**src/rtl/pipeline_hazard_ctrl_if.sv**
```systemverilog
// Hazard-controller bundle: pipeline status in, pipeline register controls out.
// Optional performance counters appear only when HAZARD_PERF_CNT_EN is defined.
// Handshake: there is no valid/ready pair here. Every control is a level signal
// that applies to the cycle in which the causing status inputs are presented.
// mem_req/mem_ready behave as a request/acknowledge pair: an access completes
// on the first cycle in which both mem_req and mem_ready are high.
interface pipeline_hazard_ctrl_if;
  logic [4:0]  id_rs;
  logic [4:0]  id_rt;
  logic        id_uses_rt;
  logic        ex_mem_read;
  logic [4:0]  ex_rd;
  logic        mem_branch_taken;
  logic        mem_req;
  logic        mem_ready;
  logic        pc_write;
  logic        if_id_write;
  logic        if_id_flush;
  logic        id_ex_bubble;
  logic        ex_mem_flush;
  logic        pipe_freeze;
  logic        mem_timeout;
  logic [1:0]  state;
`ifdef HAZARD_PERF_CNT_EN
  logic [15:0] stall_count;
  logic [15:0] flush_count;
  logic [15:0] wait_count;

  // Pipeline side: supplies status, consumes controls.
  modport master (
    output id_rs, id_rt, id_uses_rt, ex_mem_read, ex_rd,
           mem_branch_taken, mem_req, mem_ready,
    input  pc_write, if_id_write, if_id_flush, id_ex_bubble, ex_mem_flush,
           pipe_freeze, mem_timeout, state, stall_count, flush_count, wait_count
  );

  // Controller side.
  modport slave (
    input  id_rs, id_rt, id_uses_rt, ex_mem_read, ex_rd,
           mem_branch_taken, mem_req, mem_ready,
    output pc_write, if_id_write, if_id_flush, id_ex_bubble, ex_mem_flush,
           pipe_freeze, mem_timeout, state, stall_count, flush_count, wait_count
  );
`else
  // Pipeline side: supplies status, consumes controls.
  modport master (
    output id_rs, id_rt, id_uses_rt, ex_mem_read, ex_rd,
           mem_branch_taken, mem_req, mem_ready,
    input  pc_write, if_id_write, if_id_flush, id_ex_bubble, ex_mem_flush,
           pipe_freeze, mem_timeout, state
  );

  // Controller side.
  modport slave (
    input  id_rs, id_rt, id_uses_rt, ex_mem_read, ex_rd,
           mem_branch_taken, mem_req, mem_ready,
    output pc_write, if_id_write, if_id_flush, id_ex_bubble, ex_mem_flush,
           pipe_freeze, mem_timeout, state
  );
`endif
endinterface

```
**src/rtl/pipeline_hazard_ctrl.sv**
```systemverilog
// Hazard/sequencing controller for a 5-stage MIPS pipeline.
// Handles load-use stalls, taken-branch flushes and data-memory wait freezes,
// with a sticky timeout on memory waits. All controls are combinational from
// the current state and inputs, so they act in the cycle of the cause.
// Optional feature macro: HAZARD_PERF_CNT_EN adds saturating stall/flush/wait
// cycle counters.
module pipeline_hazard_ctrl #(
  parameter int LU_STALL_CYCLES = 1,   // bubbles per load-use hazard (1..15)
  parameter int MEM_TIMEOUT     = 255  // max consecutive wait cycles (1..255)
) (
  input logic                  clk,
  input logic                  reset_n,
  pipeline_hazard_ctrl_if.slave hz
);

  typedef enum logic [1:0] {
    RUN      = 2'b00,
    LU_STALL = 2'b01,
    FLUSH    = 2'b10,
    MEM_WAIT = 2'b11
  } state_t;

  state_t     state_q, state_d;
  logic [3:0] stall_cnt_q, stall_cnt_d;
  logic [7:0] wait_cnt_q, wait_cnt_d;
  logic       timeout_q, timeout_d;

  logic       wait_ev, branch_ev, lu_ev;
  logic       eval, allow_wait, allow_branch, allow_lu;

  logic       pc_write_c, if_id_write_c, if_id_flush_c;
  logic       id_ex_bubble_c, ex_mem_flush_c, pipe_freeze_c;

  // Raw event detection; r0 is hardwired to zero so ex_rd==0 never stalls.
  always_comb begin
    wait_ev   = hz.mem_req & ~hz.mem_ready & ~timeout_q;
    branch_ev = hz.mem_branch_taken;
    lu_ev     = hz.ex_mem_read & (hz.ex_rd != 5'd0) &
                ((hz.ex_rd == hz.id_rs) | (hz.id_uses_rt & (hz.ex_rd == hz.id_rt)));
  end

  // State and counter registers.
  always_ff @(posedge clk or negedge reset_n) begin
    if (!reset_n) begin
      state_q     <= RUN;
      stall_cnt_q <= 4'd0;
      wait_cnt_q  <= 8'd0;
      timeout_q   <= 1'b0;
    end else begin
      state_q     <= state_d;
      stall_cnt_q <= stall_cnt_d;
      wait_cnt_q  <= wait_cnt_d;
      timeout_q   <= timeout_d;
    end
  end

  // Next-state and control outputs. Each state either produces its own
  // outputs or hands over to the shared priority evaluation (wait > branch >
  // load-use) with a per-state mask of which events may fire.
  always_comb begin
    pc_write_c     = 1'b1;
    if_id_write_c  = 1'b1;
    if_id_flush_c  = 1'b0;
    id_ex_bubble_c = 1'b0;
    ex_mem_flush_c = 1'b0;
    pipe_freeze_c  = 1'b0;
    state_d        = state_q;
    stall_cnt_d    = stall_cnt_q;
    wait_cnt_d     = wait_cnt_q;
    timeout_d      = timeout_q;
    eval           = 1'b0;
    allow_wait     = 1'b0;
    allow_branch   = 1'b0;
    allow_lu       = 1'b0;

    case (state_q)
      RUN: begin
        eval         = 1'b1;
        allow_wait   = 1'b1;
        allow_branch = 1'b1;
        allow_lu     = 1'b1;
      end
      FLUSH: begin
        // Flushed slots hold NOPs, so only a memory wait is meaningful here.
        eval       = 1'b1;
        allow_wait = 1'b1;
      end
      LU_STALL: begin
        if (wait_ev || branch_ev) begin
          eval         = 1'b1;
          allow_wait   = 1'b1;
          allow_branch = 1'b1;
          stall_cnt_d  = 4'd0;
        end else begin
          pc_write_c     = 1'b0;
          if_id_write_c  = 1'b0;
          id_ex_bubble_c = 1'b1;
          if (stall_cnt_q <= 4'd1) begin
            stall_cnt_d = 4'd0;
            state_d     = RUN;
          end else begin
            stall_cnt_d = stall_cnt_q - 4'd1;
          end
        end
      end
      MEM_WAIT: begin
        if (wait_ev && (wait_cnt_q != 8'(MEM_TIMEOUT))) begin
          pc_write_c    = 1'b0;
          if_id_write_c = 1'b0;
          pipe_freeze_c = 1'b1;
          wait_cnt_d    = wait_cnt_q + 8'd1;
        end else begin
          // Ready or timeout cycle: freeze drops now and the remaining
          // events are evaluated as in RUN. On timeout the wait itself is
          // masked since the sticky flag only takes effect next cycle.
          eval         = 1'b1;
          allow_branch = 1'b1;
          allow_lu     = 1'b1;
          wait_cnt_d   = 8'd0;
          if (wait_ev) begin
            timeout_d = 1'b1;
          end
        end
      end
      default: begin
        state_d = RUN;
      end
    endcase

    if (eval) begin
      if (allow_wait && wait_ev) begin
        pc_write_c    = 1'b0;
        if_id_write_c = 1'b0;
        pipe_freeze_c = 1'b1;
        wait_cnt_d    = 8'd1;
        stall_cnt_d   = 4'd0;
        state_d       = MEM_WAIT;
      end else if (allow_branch && branch_ev) begin
        pc_write_c     = 1'b1;
        if_id_flush_c  = 1'b1;
        id_ex_bubble_c = 1'b1;
        ex_mem_flush_c = 1'b1;
        stall_cnt_d    = 4'd0;
        state_d        = FLUSH;
      end else if (allow_lu && lu_ev) begin
        pc_write_c     = 1'b0;
        if_id_write_c  = 1'b0;
        id_ex_bubble_c = 1'b1;
        if (LU_STALL_CYCLES > 1) begin
          stall_cnt_d = 4'(LU_STALL_CYCLES - 1);
          state_d     = LU_STALL;
        end else begin
          state_d = RUN;
        end
      end else begin
        state_d = RUN;
      end
    end

    // While reset is held the pipeline is emptied and nothing advances.
    if (!reset_n) begin
      pc_write_c     = 1'b0;
      if_id_write_c  = 1'b0;
      if_id_flush_c  = 1'b1;
      id_ex_bubble_c = 1'b1;
      ex_mem_flush_c = 1'b1;
      pipe_freeze_c  = 1'b0;
    end
  end

  assign hz.pc_write     = pc_write_c;
  assign hz.if_id_write  = if_id_write_c;
  assign hz.if_id_flush  = if_id_flush_c;
  assign hz.id_ex_bubble = id_ex_bubble_c;
  assign hz.ex_mem_flush = ex_mem_flush_c;
  assign hz.pipe_freeze  = pipe_freeze_c;
  assign hz.mem_timeout  = timeout_q;
  assign hz.state        = state_q;

`ifdef HAZARD_PERF_CNT_EN
  logic [15:0] stall_count_q, flush_count_q, wait_count_q;

  // Saturating cycle counters for bubbles, flushes and freezes.
  always_ff @(posedge clk or negedge reset_n) begin
    if (!reset_n) begin
      stall_count_q <= 16'd0;
      flush_count_q <= 16'd0;
      wait_count_q  <= 16'd0;
    end else begin
      if (id_ex_bubble_c && !if_id_flush_c && (stall_count_q != 16'hFFFF))
        stall_count_q <= stall_count_q + 16'd1;
      if (if_id_flush_c && (flush_count_q != 16'hFFFF))
        flush_count_q <= flush_count_q + 16'd1;
      if (pipe_freeze_c && (wait_count_q != 16'hFFFF))
        wait_count_q <= wait_count_q + 16'd1;
    end
  end

  assign hz.stall_count = stall_count_q;
  assign hz.flush_count = flush_count_q;
  assign hz.wait_count  = wait_count_q;
`endif

endmodule
```
**src/flat_wrapper.sv**
```systemverilog
// flat-port wrapper written by rule: the top's interface ports become plain ports
module pipeline_hazard_ctrl_flat 
#(
  parameter int LU_STALL_CYCLES = 1,                                         
  parameter int MEM_TIMEOUT     = 255                                         
)
  (clk, reset_n, hz_id_rs, hz_id_rt, hz_id_uses_rt, hz_ex_mem_read, hz_ex_rd, hz_mem_branch_taken, hz_mem_req, hz_mem_ready, hz_pc_write, hz_if_id_write, hz_if_id_flush, hz_id_ex_bubble, hz_ex_mem_flush, hz_pipe_freeze, hz_mem_timeout, hz_state);
  pipeline_hazard_ctrl_if hz_i ();
  input logic clk;
  input logic reset_n;
  input wire logic [$bits(hz_i.id_rs)-1:0] hz_id_rs;
  input wire logic [$bits(hz_i.id_rt)-1:0] hz_id_rt;
  input wire logic [$bits(hz_i.id_uses_rt)-1:0] hz_id_uses_rt;
  input wire logic [$bits(hz_i.ex_mem_read)-1:0] hz_ex_mem_read;
  input wire logic [$bits(hz_i.ex_rd)-1:0] hz_ex_rd;
  input wire logic [$bits(hz_i.mem_branch_taken)-1:0] hz_mem_branch_taken;
  input wire logic [$bits(hz_i.mem_req)-1:0] hz_mem_req;
  input wire logic [$bits(hz_i.mem_ready)-1:0] hz_mem_ready;
  output wire logic [$bits(hz_i.pc_write)-1:0] hz_pc_write;
  output wire logic [$bits(hz_i.if_id_write)-1:0] hz_if_id_write;
  output wire logic [$bits(hz_i.if_id_flush)-1:0] hz_if_id_flush;
  output wire logic [$bits(hz_i.id_ex_bubble)-1:0] hz_id_ex_bubble;
  output wire logic [$bits(hz_i.ex_mem_flush)-1:0] hz_ex_mem_flush;
  output wire logic [$bits(hz_i.pipe_freeze)-1:0] hz_pipe_freeze;
  output wire logic [$bits(hz_i.mem_timeout)-1:0] hz_mem_timeout;
  output wire logic [$bits(hz_i.state)-1:0] hz_state;
  assign hz_i.id_rs = hz_id_rs;
  assign hz_i.id_rt = hz_id_rt;
  assign hz_i.id_uses_rt = hz_id_uses_rt;
  assign hz_i.ex_mem_read = hz_ex_mem_read;
  assign hz_i.ex_rd = hz_ex_rd;
  assign hz_i.mem_branch_taken = hz_mem_branch_taken;
  assign hz_i.mem_req = hz_mem_req;
  assign hz_i.mem_ready = hz_mem_ready;
  assign hz_pc_write = hz_i.pc_write;
  assign hz_if_id_write = hz_i.if_id_write;
  assign hz_if_id_flush = hz_i.if_id_flush;
  assign hz_id_ex_bubble = hz_i.id_ex_bubble;
  assign hz_ex_mem_flush = hz_i.ex_mem_flush;
  assign hz_pipe_freeze = hz_i.pipe_freeze;
  assign hz_mem_timeout = hz_i.mem_timeout;
  assign hz_state = hz_i.state;
  pipeline_hazard_ctrl #(.LU_STALL_CYCLES(LU_STALL_CYCLES), .MEM_TIMEOUT(MEM_TIMEOUT)) u_core (.clk(clk), .reset_n(reset_n), .hz(hz_i));
endmodule
```
**config.mk**
```make
export PLATFORM = asap7
export DESIGN_NAME = pipeline_hazard_ctrl_flat
export DESIGN_NICKNAME = d
export VERILOG_FILES = /design/src/rtl/pipeline_hazard_ctrl_if.sv /design/src/rtl/pipeline_hazard_ctrl.sv /design/src/flat_wrapper.sv
export SDC_FILE = /design/constraint.sdc
export NUM_CORES = 1
export LEC_CHECK = 0
export ABC_AREA = 0
export CORE_MARGIN = 1.2
export CORE_UTILIZATION = 35
export CORNER = TC
export CTS_CLUSTER_SIZE = 14
export DETAILED_ROUTE_END_ITERATION = 10
export DONT_BUFFER_PORTS = 1
export SLEW_MARGIN = 20
export SYNTH_ARGS = -nofsm -noshare
export SYNTH_HDL_FRONTEND = slang
export SYNTH_SLANG_ARGS = --single-unit
```
**constraint.sdc**
```tcl
# times in ps, capacitances in fF
create_clock -name clk -period 890 [get_ports clk]
set_input_delay 133.5 -clock clk [delete_from_list [all_inputs] [get_ports clk]]
set_output_delay 133.5 -clock clk [all_outputs]
set_load 2 [all_outputs]
```
==> metrics.csv, run 1 <==
stage,metric,value,unit
run_status,status,"complete, no violations",
critical_path,R2R setup slack,595,ps
timing,Slew @ Worst Pin,74.7,ps
clock_tree,hold-fix buffer count after cts,0,
drt,Initial DRC Count,15,
critical_path,worst-path fanout max,3,
clock_tree,Num CTS Buffers,3,
power,Leak,11.6,nW
floorplan,Starting Density,37.2,%
timing,Final setup viols,0,
critical_path,Max stage delay on crit path,74,ps
critical_path,CP Data Required Time,757,ps
drt,DR pass1 iterations,2,
synth,Mapped Avg Cell Area,0.138,um2
drt,M3 Wirelength,133,um
cells_and_area,P&R area growth vs syn,14.0,%
drt,M4 wire len,47,um
clock_tree,CTS tree,built,
synth,Adder-Cell Fraction of Synth Area,0,%
placement,I/O Buffers,0,
timing,Tmin final,470,ps
power,Pwr Total,0.0000313,W
timing,Slew HR,76.7,%
power,peak supply drop,0.000446,V
critical_path,"Cell Chain, Critical Path",OR4x1 > OR5x1 > AO32x1 > OR3x1 > OA211x2,
synth,warnings from Yosys,1,
timing,Hold Fails Final Rpt,0,
critical_path,Crit. End Element,output port,
clock_tree,Clock Tree Root,BUFx2,
clock_tree,"Reg clk slew, reported paths",29,ps
drt,via/cell ratio,5.87,
cells_and_area,fin util,42.5,%
timing,fin crit share,52.8,%
floorplan,row cnt,23,
global_route,first-pass GRT wire length,447,um
synth,XOR/XNOR Fraction of Synth Area,13.0,%
clock_tree,Sink Count,15,
timing,Fin Clk Skew,3.54,ps
clock_tree,Post CTS Setup Buffer Count,0,
global_route,vias in the first global route,957,
floorplan,I/O pin cnt,31,
placement,DP HPWL,237,um
timing,Max Slew Vio Count,0,
synth,Post-Syn Area,14.9,um2
timing,fmax,2130,MHz
drt,"antenna viol nets, final",0,
critical_path,kind of critical path,reg -> out,
floorplan,core area,39.9,um2
synth,Post-synth ARST share,100,%
synth,Simple-Gate Fraction of Synth Area,31.8,%
clock_tree,H-tree levels,1,
cells_and_area,Ant. Diodes,0,
floorplan,Die ar.,79.5,um2
synth,sequential fraction of the synthesis area,38.3,%
timing,unrepaired setup endpoints after global routing,no,
global_route,largest net degree at the start of global routing,19,
critical_path,crit-path leading delay family,simple AND/OR/NAND/NOR gates,
synth,Compound-Gate Fraction of Synth Area,12.0,%
drt,routed length per instance,1.70,um
global_route,GRT Total Usage,4.59,%
drt,final wirelength,285,um
timing,Sum Neg Setup Slack,0,ps
power,pwr dens,1850,mW/mm2
critical_path,startpoint class of the critical path,flop,
drt,wl on M2,95,um
synth,largest family of logic cells by synthesized area,simple AND/OR/NAND/NOR gates,
synth,#FFs+latches synth,15,
floorplan,die height,8.92,um
critical_path,Slowest cell on crit path,DFFASRHQNx1,
drt,DR vias,986,
clock_tree,Worst-Skew Late Latency,44,ps
drt,# DRC,0,
synth,Cells after Synth,108,
synth,most common flop cell mapped by yosys,DFFASRHQNx1,
critical_path,critical path arrival,336,ps
flow_run,MaxCap Viol Count,0,
synth,Unique masters post-synth,26,
placement,gpl congestion,0.501,
floorplan,width of the chip,8.92,um
min_path,Hold Path Class,reg -> reg,
cells_and_area,layout cell share with drive strength beyond 1,28.7,%
cells_and_area,final net count,145,
cells_and_area,most frequent cells in the layout,"DFFASRHQNx1, TIEHIx1, NAND2x1, XOR2x2, OR3x1",
clock_tree,Post-CTS Resized,0,
global_route,total congestion overflow,0,
critical_path,crit path buf inv count,0,
clock_tree,CTS Buffer Depth,2,
==> area by class of cell <==
type,count,area [um2]
Clock buffer,4,0.423
Fill cell,215,23.0
Inverter,9,0.408
Multi-Input combinational cell,79,8.43
Sequential cell,15,5.69
Tap cell,46,1.34
Tie cell,15,0.656
==> sequential cells by signal, summed over array words and instances (netlist names) <==
signal	cells
u_core.hz.state	2
u_core.wait_cnt_q	8
u_core.hz.mem_timeout	1
u_core.stall_cnt_q	4
==> worst paths after layout <==
path / from / to / depth (start not counted)
min in group asynchronous: reset_n / u_core.wait_cnt_q[4]$_DFF_PN0_ / 0
max in group asynchronous: reset_n / u_core.hz.state[1]$_DFFE_PN0P_ / 0
min reg2reg: u_core.stall_cnt_q[3]$_DFF_PN0_ / u_core.stall_cnt_q[3]$_DFF_PN0_ / 1
max reg2reg: u_core.hz.state[1]$_DFFE_PN0P_ / u_core.wait_cnt_q[6]$_DFF_PN0_ / 5
max: u_core.wait_cnt_q[6]$_DFF_PN0_ / hz_pc_write / 5
min: u_core.stall_cnt_q[3]$_DFF_PN0_ / u_core.stall_cnt_q[3]$_DFF_PN0_ / 1
==> synthesized netlist by cell type (4+ instances only) <==
library cell	count	share of area [%]
OR3x1	9	5.3
OR5x1	4	3.1
NAND2x1	14	8.2
OR2x2	5	2.9
OA21x2	4	2.7
XOR2x2	10	11
AND3x1	8	4.7
AO21x1	4	2.4
INVx1	8	2.4
BUFx2	4	2.0
DFFASRHQNx1	15	38
AND2x2	5	2.9
==> kinds of logic (layout without fill, tap and decap cells) <==
family          count (synthesis)  count (layout)
xor+xnor                       12              12
other cells                     1              15
flops                          15              15
compound gates                 16              16
simple gates                   51              51
buf+inv                        13              13
==> stage by stage <==
| stage | hold slack [ps] | setup slack, ps | area, um2 | cells |
|---|---|---|---|---|
| final | 58.7 | 420 | 16.9 | 168 |
| after global routing | 56.4 | 411 | 16.9 | 168 |
| after CTS | 58.8 | 418 | 16.9 | 168 |
| after detailed placement | 59.8 | 459 | 16.5 | 164 |
| after global placement | 58.6 | 459 | 16.5 | 164 |
| after floorplan | 55.9 | 442 | 15.5 | 122 |
==> power by group <==
| group | internal, W | leakage, nW | switching (W) | total (W) |
|---|---|---|---|---|
| Clock | 0.00000817 | 0.512 | 0.00000676 | 0.0000149 |
| Sequential | 0.0000114 | 2.19 | 0.000000227 | 0.0000116 |
| Combinational | 0.00000264 | 8.92 | 0.00000211 | 0.00000476 |
==> layer usage <==
layer | vias to the layer above | share of wire (%) | GRT usage, %
M2 | 528 | 33 | 7.98
M1 | 382 | - | -
M6 | 0 | 0 | 0
M5 | 0 | 2.8 | 2.01
M7 | - | 0 | 0
M3 | 64 | 47 | 8.97
M4 | 12 | 16 | 3.65
Note: power is estimated with default switching activity, not from simulation.
==> run 2, diff against run 1 <==
Settings changed: ABC_AREA 0 to 1.
Clock period 890 ps to 430 ps, I/O delays scaled along.
==> run 2 against run 1 <==
Non-clock buffer count is 1 higher. Clock power is 110% higher. Area after synthesis is 15% higher. Flip-flop and latch count stayed put. Critical path depth is 2 higher. Critical path type unchanged. Largest power group unchanged. Highest routed layer unchanged.
==> metrics.csv, run 2 <==
stage,metric,value,unit,change
run_status,status,"complete, no violations",,
synth,#FFs+latches synth,15,,unchanged
synth,"count leader, synth",INVx1,,
synth,Synth area leaders,"DFFASRHQNx1, NOR2x1, XOR2x2, INVx1, NAND2x1",,
drt,# DRC,0,,unchanged
critical_path,"Cell Chain, Critical Path",NOR2x2 > INVx2 > NAND2x2 > INVx2 > NOR2x1 > NAND2x1 > AOI21x1,,
power,pwr dens,3490,mW/mm2,+89%
synth,Unique masters post-synth,26,,unchanged
synth,Post-synth ARST share,100,%,unchanged
cells_and_area,most frequent cells in the layout,"INVx1, NOR2x1, DFFASRHQNx1, TIEHIx1",,
drt,"antenna viol nets, final",0,,unchanged
synth,sequential fraction of the synthesis area,33.2,%,-5.1 points
critical_path,kind of critical path,reg -> out,,
cells_and_area,# fillers,243,,+13%
synth,largest family of logic cells by synthesized area,simple AND/OR/NAND/NOR gates,,
clock_tree,Post CTS Setup Buffer Count,0,,unchanged
critical_path,Crit. End Element,output port,,
critical_path,CP Data Required Time,366,ps,-391 ps
drt,via/cell ratio,5.25,,-11%
timing,Hold Fails Final Rpt,0,,unchanged
critical_path,CP most frequent cell,INVx2,,
drt,final wirelength,283,um,-0.70%
drt,Initial DRC Count,5,,-10
clock_tree,H-tree levels,1,,unchanged
critical_path,Slowest cell on crit path,DFFASRHQNx1,,
synth,Post-synth top cells,"INVx1, NOR2x1, DFFASRHQNx1",,
synth,Synth area leader,DFFASRHQNx1,,
floorplan,Starting Density,36.7,%,-0.48 points
cells_and_area,Ant. Diodes,0,,unchanged
synth,Adder-Cell Fraction of Synth Area,0,%,unchanged
timing,Tmin final,353,ps,
floorplan,die height,9.40,um,+5.4%
drt,M3 Wirelength,127,um,-4.5%
drt,routed length per instance,1.44,um,-15%
timing,fin crit share,82.0,%,
synth,Yosys top cell area share,33.2,%,-5.1 points
floorplan,I/O pin cnt,31,,unchanged
synth,Mapped Avg Cell Area,0.132,um2,-4.1%
clock_tree,Sink Count,15,,unchanged
drt,M4 wire len,37,um,-21%
synth,Post-Syn Area,17.1,um2,+15%
synth,warnings from Yosys,1,,unchanged
synth,Cells after Synth,130,,+20%
synth,Compound-Gate Fraction of Synth Area,12.7,%,+0.70 points
drt,DR pass1 iterations,3,,+1
synth,most common flop cell mapped by yosys,DFFASRHQNx1,,
clock_tree,Worst-Skew Late Latency,45,ps,about the same
synth,XOR/XNOR Fraction of Synth Area,12.2,%,-0.79 points
clock_tree,"Reg clk slew, reported paths",30,ps,about the same
timing,unrepaired setup endpoints after global routing,no,,
critical_path,critical path arrival,288,ps,-48 ps
global_route,first-pass GRT wire length,479,um,+7.2%
clock_tree,Num CTS Buffers,3,,unchanged
global_route,vias in the first global route,1064,,+11%
timing,Max Slew Vio Count,0,,unchanged
power,peak supply drop,0.000918,V,+110%
cells_and_area,P&R area growth vs syn,14.1,%,about the same
cells_and_area,number of flip-flops in the largest register,8,,unchanged
placement,I/O Buffers,0,,unchanged
timing,Sum Neg Setup Slack,0,ps,unchanged
drt,wl on M2,103,um,+8.4%
global_route,GRT Total Usage,4.29,%,-0.30 points
cells_and_area,layout cell share with drive strength beyond 1,25.9,%,-2.8 points
cells_and_area,final net count,170,,+17%
timing,Fin Clk Skew,4.05,ps,+0.511 ps
cells_and_area,"Design Area, Final",19.6,um2,+15%
critical_path,startpoint class of the critical path,flop,,
placement,DP HPWL,240,um,+1.2%
placement,area post-placement,19.1,um2,+15%
timing,Final setup viols,0,,unchanged
synth,Simple-Gate Fraction of Synth Area,34.1,%,+2.3 points
cells_and_area,Largest Register,u_core.wait_cnt_q,,
critical_path,R2R setup slack,174,ps,-421 ps
drt,DR vias,1034,,+4.9%
clock_tree,CTS tree,built,,
floorplan,width of the chip,9.40,um,+5.4%
floorplan,core area,46.7,um2,+17%
cells_and_area,"most common cell after layout, fill and taps aside",INVx1,,
floorplan,row cnt,25,,+8.7%
min_path,Hold Path Class,in -> async,,
global_route,total congestion overflow,0,,unchanged
timing,fmax,2840,MHz,
floorplan,Die ar.,88.3,um2,+11%
timing,Slew @ Worst Pin,68.5,ps,-6.21 ps
critical_path,worst-path fanout max,5,,+2
clock_tree,Clock Tree Root,BUFx2,,
clock_tree,CTS Buffer Depth,2,,unchanged
critical_path,Max stage delay on crit path,82,ps,+8 ps
global_route,largest net degree at the start of global routing,16,,-3
timing,Slew HR,78.6,%,+1.9 points
placement,gpl congestion,0.501,,about the same
power,Leak,14.1,nW,+21%
flow_run,MaxCap Viol Count,0,,unchanged
-- run 2: stage by stage --
stage	instances	hold WS, ps	power [W]	setup WS [ps]	utilization, %
final	197	20.3	0.0000682	77.4	41.9
after global routing	197	19.2	0.0000709	63.5	41.9
after CTS	197	19.8	0.0000688	75.6	41.9
after detailed placement	192	43.7	0.0000369	130	40.9
after global placement	192	43.7	0.0000369	135	40.9
after floorplan	144	43.3	0.0000366	123	-
-- run 2: area by class of cell --
type / instances / area [um2] / share of cell area [%]
tie cells: 15 / 0.656 / 3.35
flip-flops and latches: 15 / 5.69 / 29.1
repair buffers: 1 / 0.0729 / 0.373
clock buffers: 4 / 0.423 / 2.16
well taps: 50 / 1.46 / 7.45
inverters: 25 / 1.17 / 5.96
multi-input cells: 87 / 10.1 / 51.6
-- run 2: cell families after synthesis --
family,Yosys count
DFF,15
AOI/OAI and AO/OA,19
other,1
buffers and inverters,27
and+or+nand+nor,55
xor gates and xnor gates,13
-- run 2: worst max-delay path, delay by kind of cell (launching register included) --
| family | cells | cell delay, ps |
|---|---|---|
| flops | 1 | 82 |
| compound gates | 1 | 27 |
| simple gates | 4 | 94 |
| buf+inv | 2 | 38 |
-- run 2: timing repair --
item | 4_1_cts | 5_1_grt
hold endpoints to repair | 15 | 0
resized for setup | 0 | 0
hold buffers | 1 | 0
-- run 2: final timing paths --
path | startpoint | end | cells after the start
max | u_core.hz.state[0]$_DFFE_PN0P_ | hz_pc_write | 7
min | reset_n | u_core.wait_cnt_q[1]$_DFF_PN0_ | 1
max reg2reg | u_core.wait_cnt_q[1]$_DFF_PN0_ | u_core.stall_cnt_q[1]$_DFF_PN0_ | 7
min reg2reg | u_core.wait_cnt_q[7]$_DFF_PN0_ | u_core.wait_cnt_q[7]$_DFF_PN0_ | 1
max in group asynchronous | reset_n | u_core.stall_cnt_q[0]$_DFF_PN0_ | 1
min in group clk | hz_mem_req | u_core.hz.mem_timeout$_DFFE_PN0P_ | 3
-- run 2: metal layers --
layer	share of wire, %	GRT usage [%]
M2	36	8.14
M3	45	8.32
M7	0	0
M4	13	3.01
M5	5.3	1.54
M6	0	0
-- run 2: power by group --
group | leakage [nW] | internal (W) | switching, W
clock network | 0.512 | 0.0000169 | 0.0000144
logic | 11.4 | 0.00000583 | 0.00000728
registers | 2.19 | 0.0000235 | 0.000000321
total | 14.1 | 0.0000463 | 0.0000220
==> run 3, diff against run 2 <==
Settings changed: ABC_AREA 1 to 0.
Clock period 430 ps to 360 ps, I/O delays scaled along.
==> run 3 against run 2 <==
Wire length increased by 4.6%. Register-to-register slack worse by 100 ps. Cell count fell by 9.1%. Global-route usage increased by 0.55 points. Total power grew 0.82%. Non-clock buffer count is 10 higher. Sequential power is 18% higher. Clock-buffer cell count did not move. Combinational power rose by 6%. Highest routed layer unchanged. Largest cell class unchanged. Die area shrank 10%.
==> metrics.csv, run 3 (synthesis gave the netlist of run 1 again) <==
stage,metric,value,unit,change
run_status,status,"complete, no violations",,
global_route,largest net degree at the start of global routing,16,,unchanged
drt,routed length per instance,1.65,um,+15%
timing,Hold Fails Final Rpt,0,,unchanged
power,Net Sw Power,0.0000222,W,+1.1%
placement,area post-placement,16.6,um2,-13%
timing,Tmin final,351,ps,
clock_tree,H-tree levels,1,,unchanged
critical_path,worst-path fanout max,2,,-3
power,peak supply drop,0.00121,V,+32%
critical_path,CP Data Required Time,306,ps,-59 ps
power,clock power share,38.7,%,-7.1 points
timing,unrepaired setup endpoints after global routing,yes,,
global_route,vias in the first global route,1019,,-4.2%
global_route,first-pass GRT wire length,470,um,-1.9%
critical_path,kind of critical path,reg -> out,,
floorplan,row cnt,23,,-8.0%
cells_and_area,"Design Area, Final",17.8,um2,-8.9%
drt,final wirelength,296,um,+4.6%
floorplan,Starting Density,37.2,%,+0.48 points
drt,DR pass1 iterations,2,,-1
cells_and_area,# fillers,208,,-14%
flow_run,MaxCap Viol Count,0,,unchanged
cells_and_area,Non-Filler Instances,179,,-9.1%
power,pwr dens,3860,mW/mm2,+11%
placement,gpl congestion,0.503,,+0.46%
floorplan,width of the chip,8.92,um,-5.1%
timing,Slew HR,77.1,%,-1.5 points
placement,dpl cells,165,,-14%
cells_and_area,final net count,156,,-8.2%
min_path,Hold Path Class,in -> async,,
cells_and_area,Ant. Diodes,0,,unchanged
clock_tree,CTS Buffer Depth,2,,unchanged
placement,DP HPWL,230,um,-3.9%
drt,M4 wire len,51,um,+38%
global_route,GRT Total Usage,4.84,%,+0.55 points
drt,via/cell ratio,5.94,,+13%
clock_tree,Sink Count,15,,unchanged
power,switching share of power,32.3,%,+0.097 points
cells_and_area,Largest Register,u_core.wait_cnt_q,,
critical_path,startpoint class of the critical path,flop,,
clock_tree,Worst-Skew Late Latency,43,ps,-2 ps
timing,Final setup viols,0,,unchanged
power,Comb pwr share,20.2,%,+1.0 points
placement,I/O Buffers,0,,unchanged
power,Leak,13.5,nW,-4.4%
timing,WHS,11.3,ps,-9.01 ps
cells_and_area,fin util,44.6,%,+2.7 points
timing,fin crit share,97.6,%,
timing,Max Slew Vio Count,0,,unchanged
clock_tree,"Reg clk slew, reported paths",28,ps,-3 ps
cells_and_area,P&R area growth vs syn,19.9,%,
floorplan,core area,39.9,um2,-14%
drt,"antenna viol nets, final",0,,unchanged
power,Int Pwr,0.0000466,W,+0.68%
power,Pwr Total,0.0000688,W,+0.82%
drt,# DRC,0,,unchanged
drt,M3 Wirelength,138,um,+8.7%
cells_and_area,layout cell share with drive strength beyond 1,35.3,%,+9.5 points
power,Seq pwr share,41.1,%,+6.1 points
floorplan,die height,8.92,um,-5.1%
floorplan,I/O pin cnt,31,,unchanged
timing,Slew @ Worst Pin,73.3,ps,+4.77 ps
drt,wl on M2,95,um,-7.8%
timing,Fin Clk Skew,4.13,ps,+0.0717 ps
floorplan,Die ar.,79.5,um2,-10%
clock_tree,CTS tree,built,,
global_route,total congestion overflow,0,,unchanged
drt,Initial DRC Count,40,,+35
clock_tree,Clock Tree Root,BUFx2,,
cells_and_area,number of flip-flops in the largest register,8,,unchanged
cells_and_area,most frequent cells in the layout,"DFFASRHQNx1, TIEHIx1, NAND2x1, XOR2x2, BUFx3",,
critical_path,critical path arrival,297,ps,+9 ps
drt,DR vias,1064,,+2.9%
critical_path,Crit. End Element,output port,,
timing,fmax,2850,MHz,
clock_tree,Num CTS Buffers,3,,unchanged
-- run 3: cell count changes in the layout (fill, tap and decap cells not counted), sizes merged, moves of 2 or more --
| cell | change |
|---|---|
| OR3 | +5 |
| OAI21 | -6 |
| AOI21 | -4 |
| NAND3 | -2 |
| AOI22 | -2 |
| AND3 | +4 |
| OR2 | +4 |
| OA21 | +3 |
| BUF | +10 |
| INV | -16 |
| OR4 | +2 |
| OA211 | +2 |
| OR5 | +4 |
| NOR2 | -19 |
-- run 3: worst max-delay path, stage by stage (launching register included) --
cell and delay (ps):
DFFASRHQNx1 64, OR4x1 44, OR5x1 44, AO32x1 31, OR3x1 30, OA211x2 41
-- run 3: worst paths after layout --
path | startpoint | endpoint | slack, ps | cells past startpoint
worst max-delay path | u_core.wait_cnt_q[5]$_DFF_PN0_ | hz_if_id_write | 9 | 5
worst min-delay path | reset_n | u_core.stall_cnt_q[1]$_DFF_PN0_ | 11 | 1
worst max register to register | u_core.hz.state[0]$_DFFE_PN0P_ | u_core.wait_cnt_q[6]$_DFF_PN0_ | 72 | 5
worst min register to register | u_core.hz.mem_timeout$_DFFE_PN0P_ | u_core.hz.mem_timeout$_DFFE_PN0P_ | 58 | 1
max in group asynchronous | reset_n | u_core.wait_cnt_q[6]$_DFF_PN0_ | 327 | 1
min in group clk | hz_mem_ready | u_core.hz.mem_timeout$_DFFE_PN0P_ | 13 | 2
-- run 3: routing by layer --
metal  GRT usage, %  up-vias  share of wire (%)
M1                -      404                  -
M2             9.08      557                 32
M3             9.54       87                 47
M4             3.13       16                 17
M5             2.01        0                3.4
M6                0        0                  0
M7                0        -                  0
-- run 3: stage by stage --
stage               setup slack (ps)  setup TNS [ps]
detailed placement              24.6               0
global route                   -4.12           -9.10
floorplan                       13.5               0
finish                          8.69               0
global placement                26.1               0
CTS                             2.72               0
-- run 3: area by class of cell --
class	count	area, um2	share of cell area (%)
Timing Repair Buffer	11	0.948	5.32
Sequential cell	15	5.69	31.9
Clock buffer	4	0.292	1.64
Tap cell	46	1.34	7.53
Multi-Input combinational cell	79	8.49	47.6
Tie cell	15	0.656	3.68
Inverter	9	0.408	2.29
-- run 3: power groups by stage --
stage | Combinational, W | Clock (W) | Sequential, W
after floorplan | 0.0000122 | 0 | 0.0000292
after detailed placement | 0.0000125 | 0 | 0.0000292
after CTS | 0.0000137 | 0.0000274 | 0.0000283
final | 0.0000139 | 0.0000266 | 0.0000283
after global placement | 0.0000124 | 0 | 0.0000292
after global routing | 0.0000147 | 0.0000293 | 0.0000283
-- run 3: what timing repair did --
item / 4_1_cts / 5_1_grt
hold endpoints to repair: 15 / 0
pin swaps: 5 / 1
setup endpoints to repair: 3 / 5
gates resized for setup: 0 / 1
setup buffers: 5 / 4
hold buffers: 1 / 0
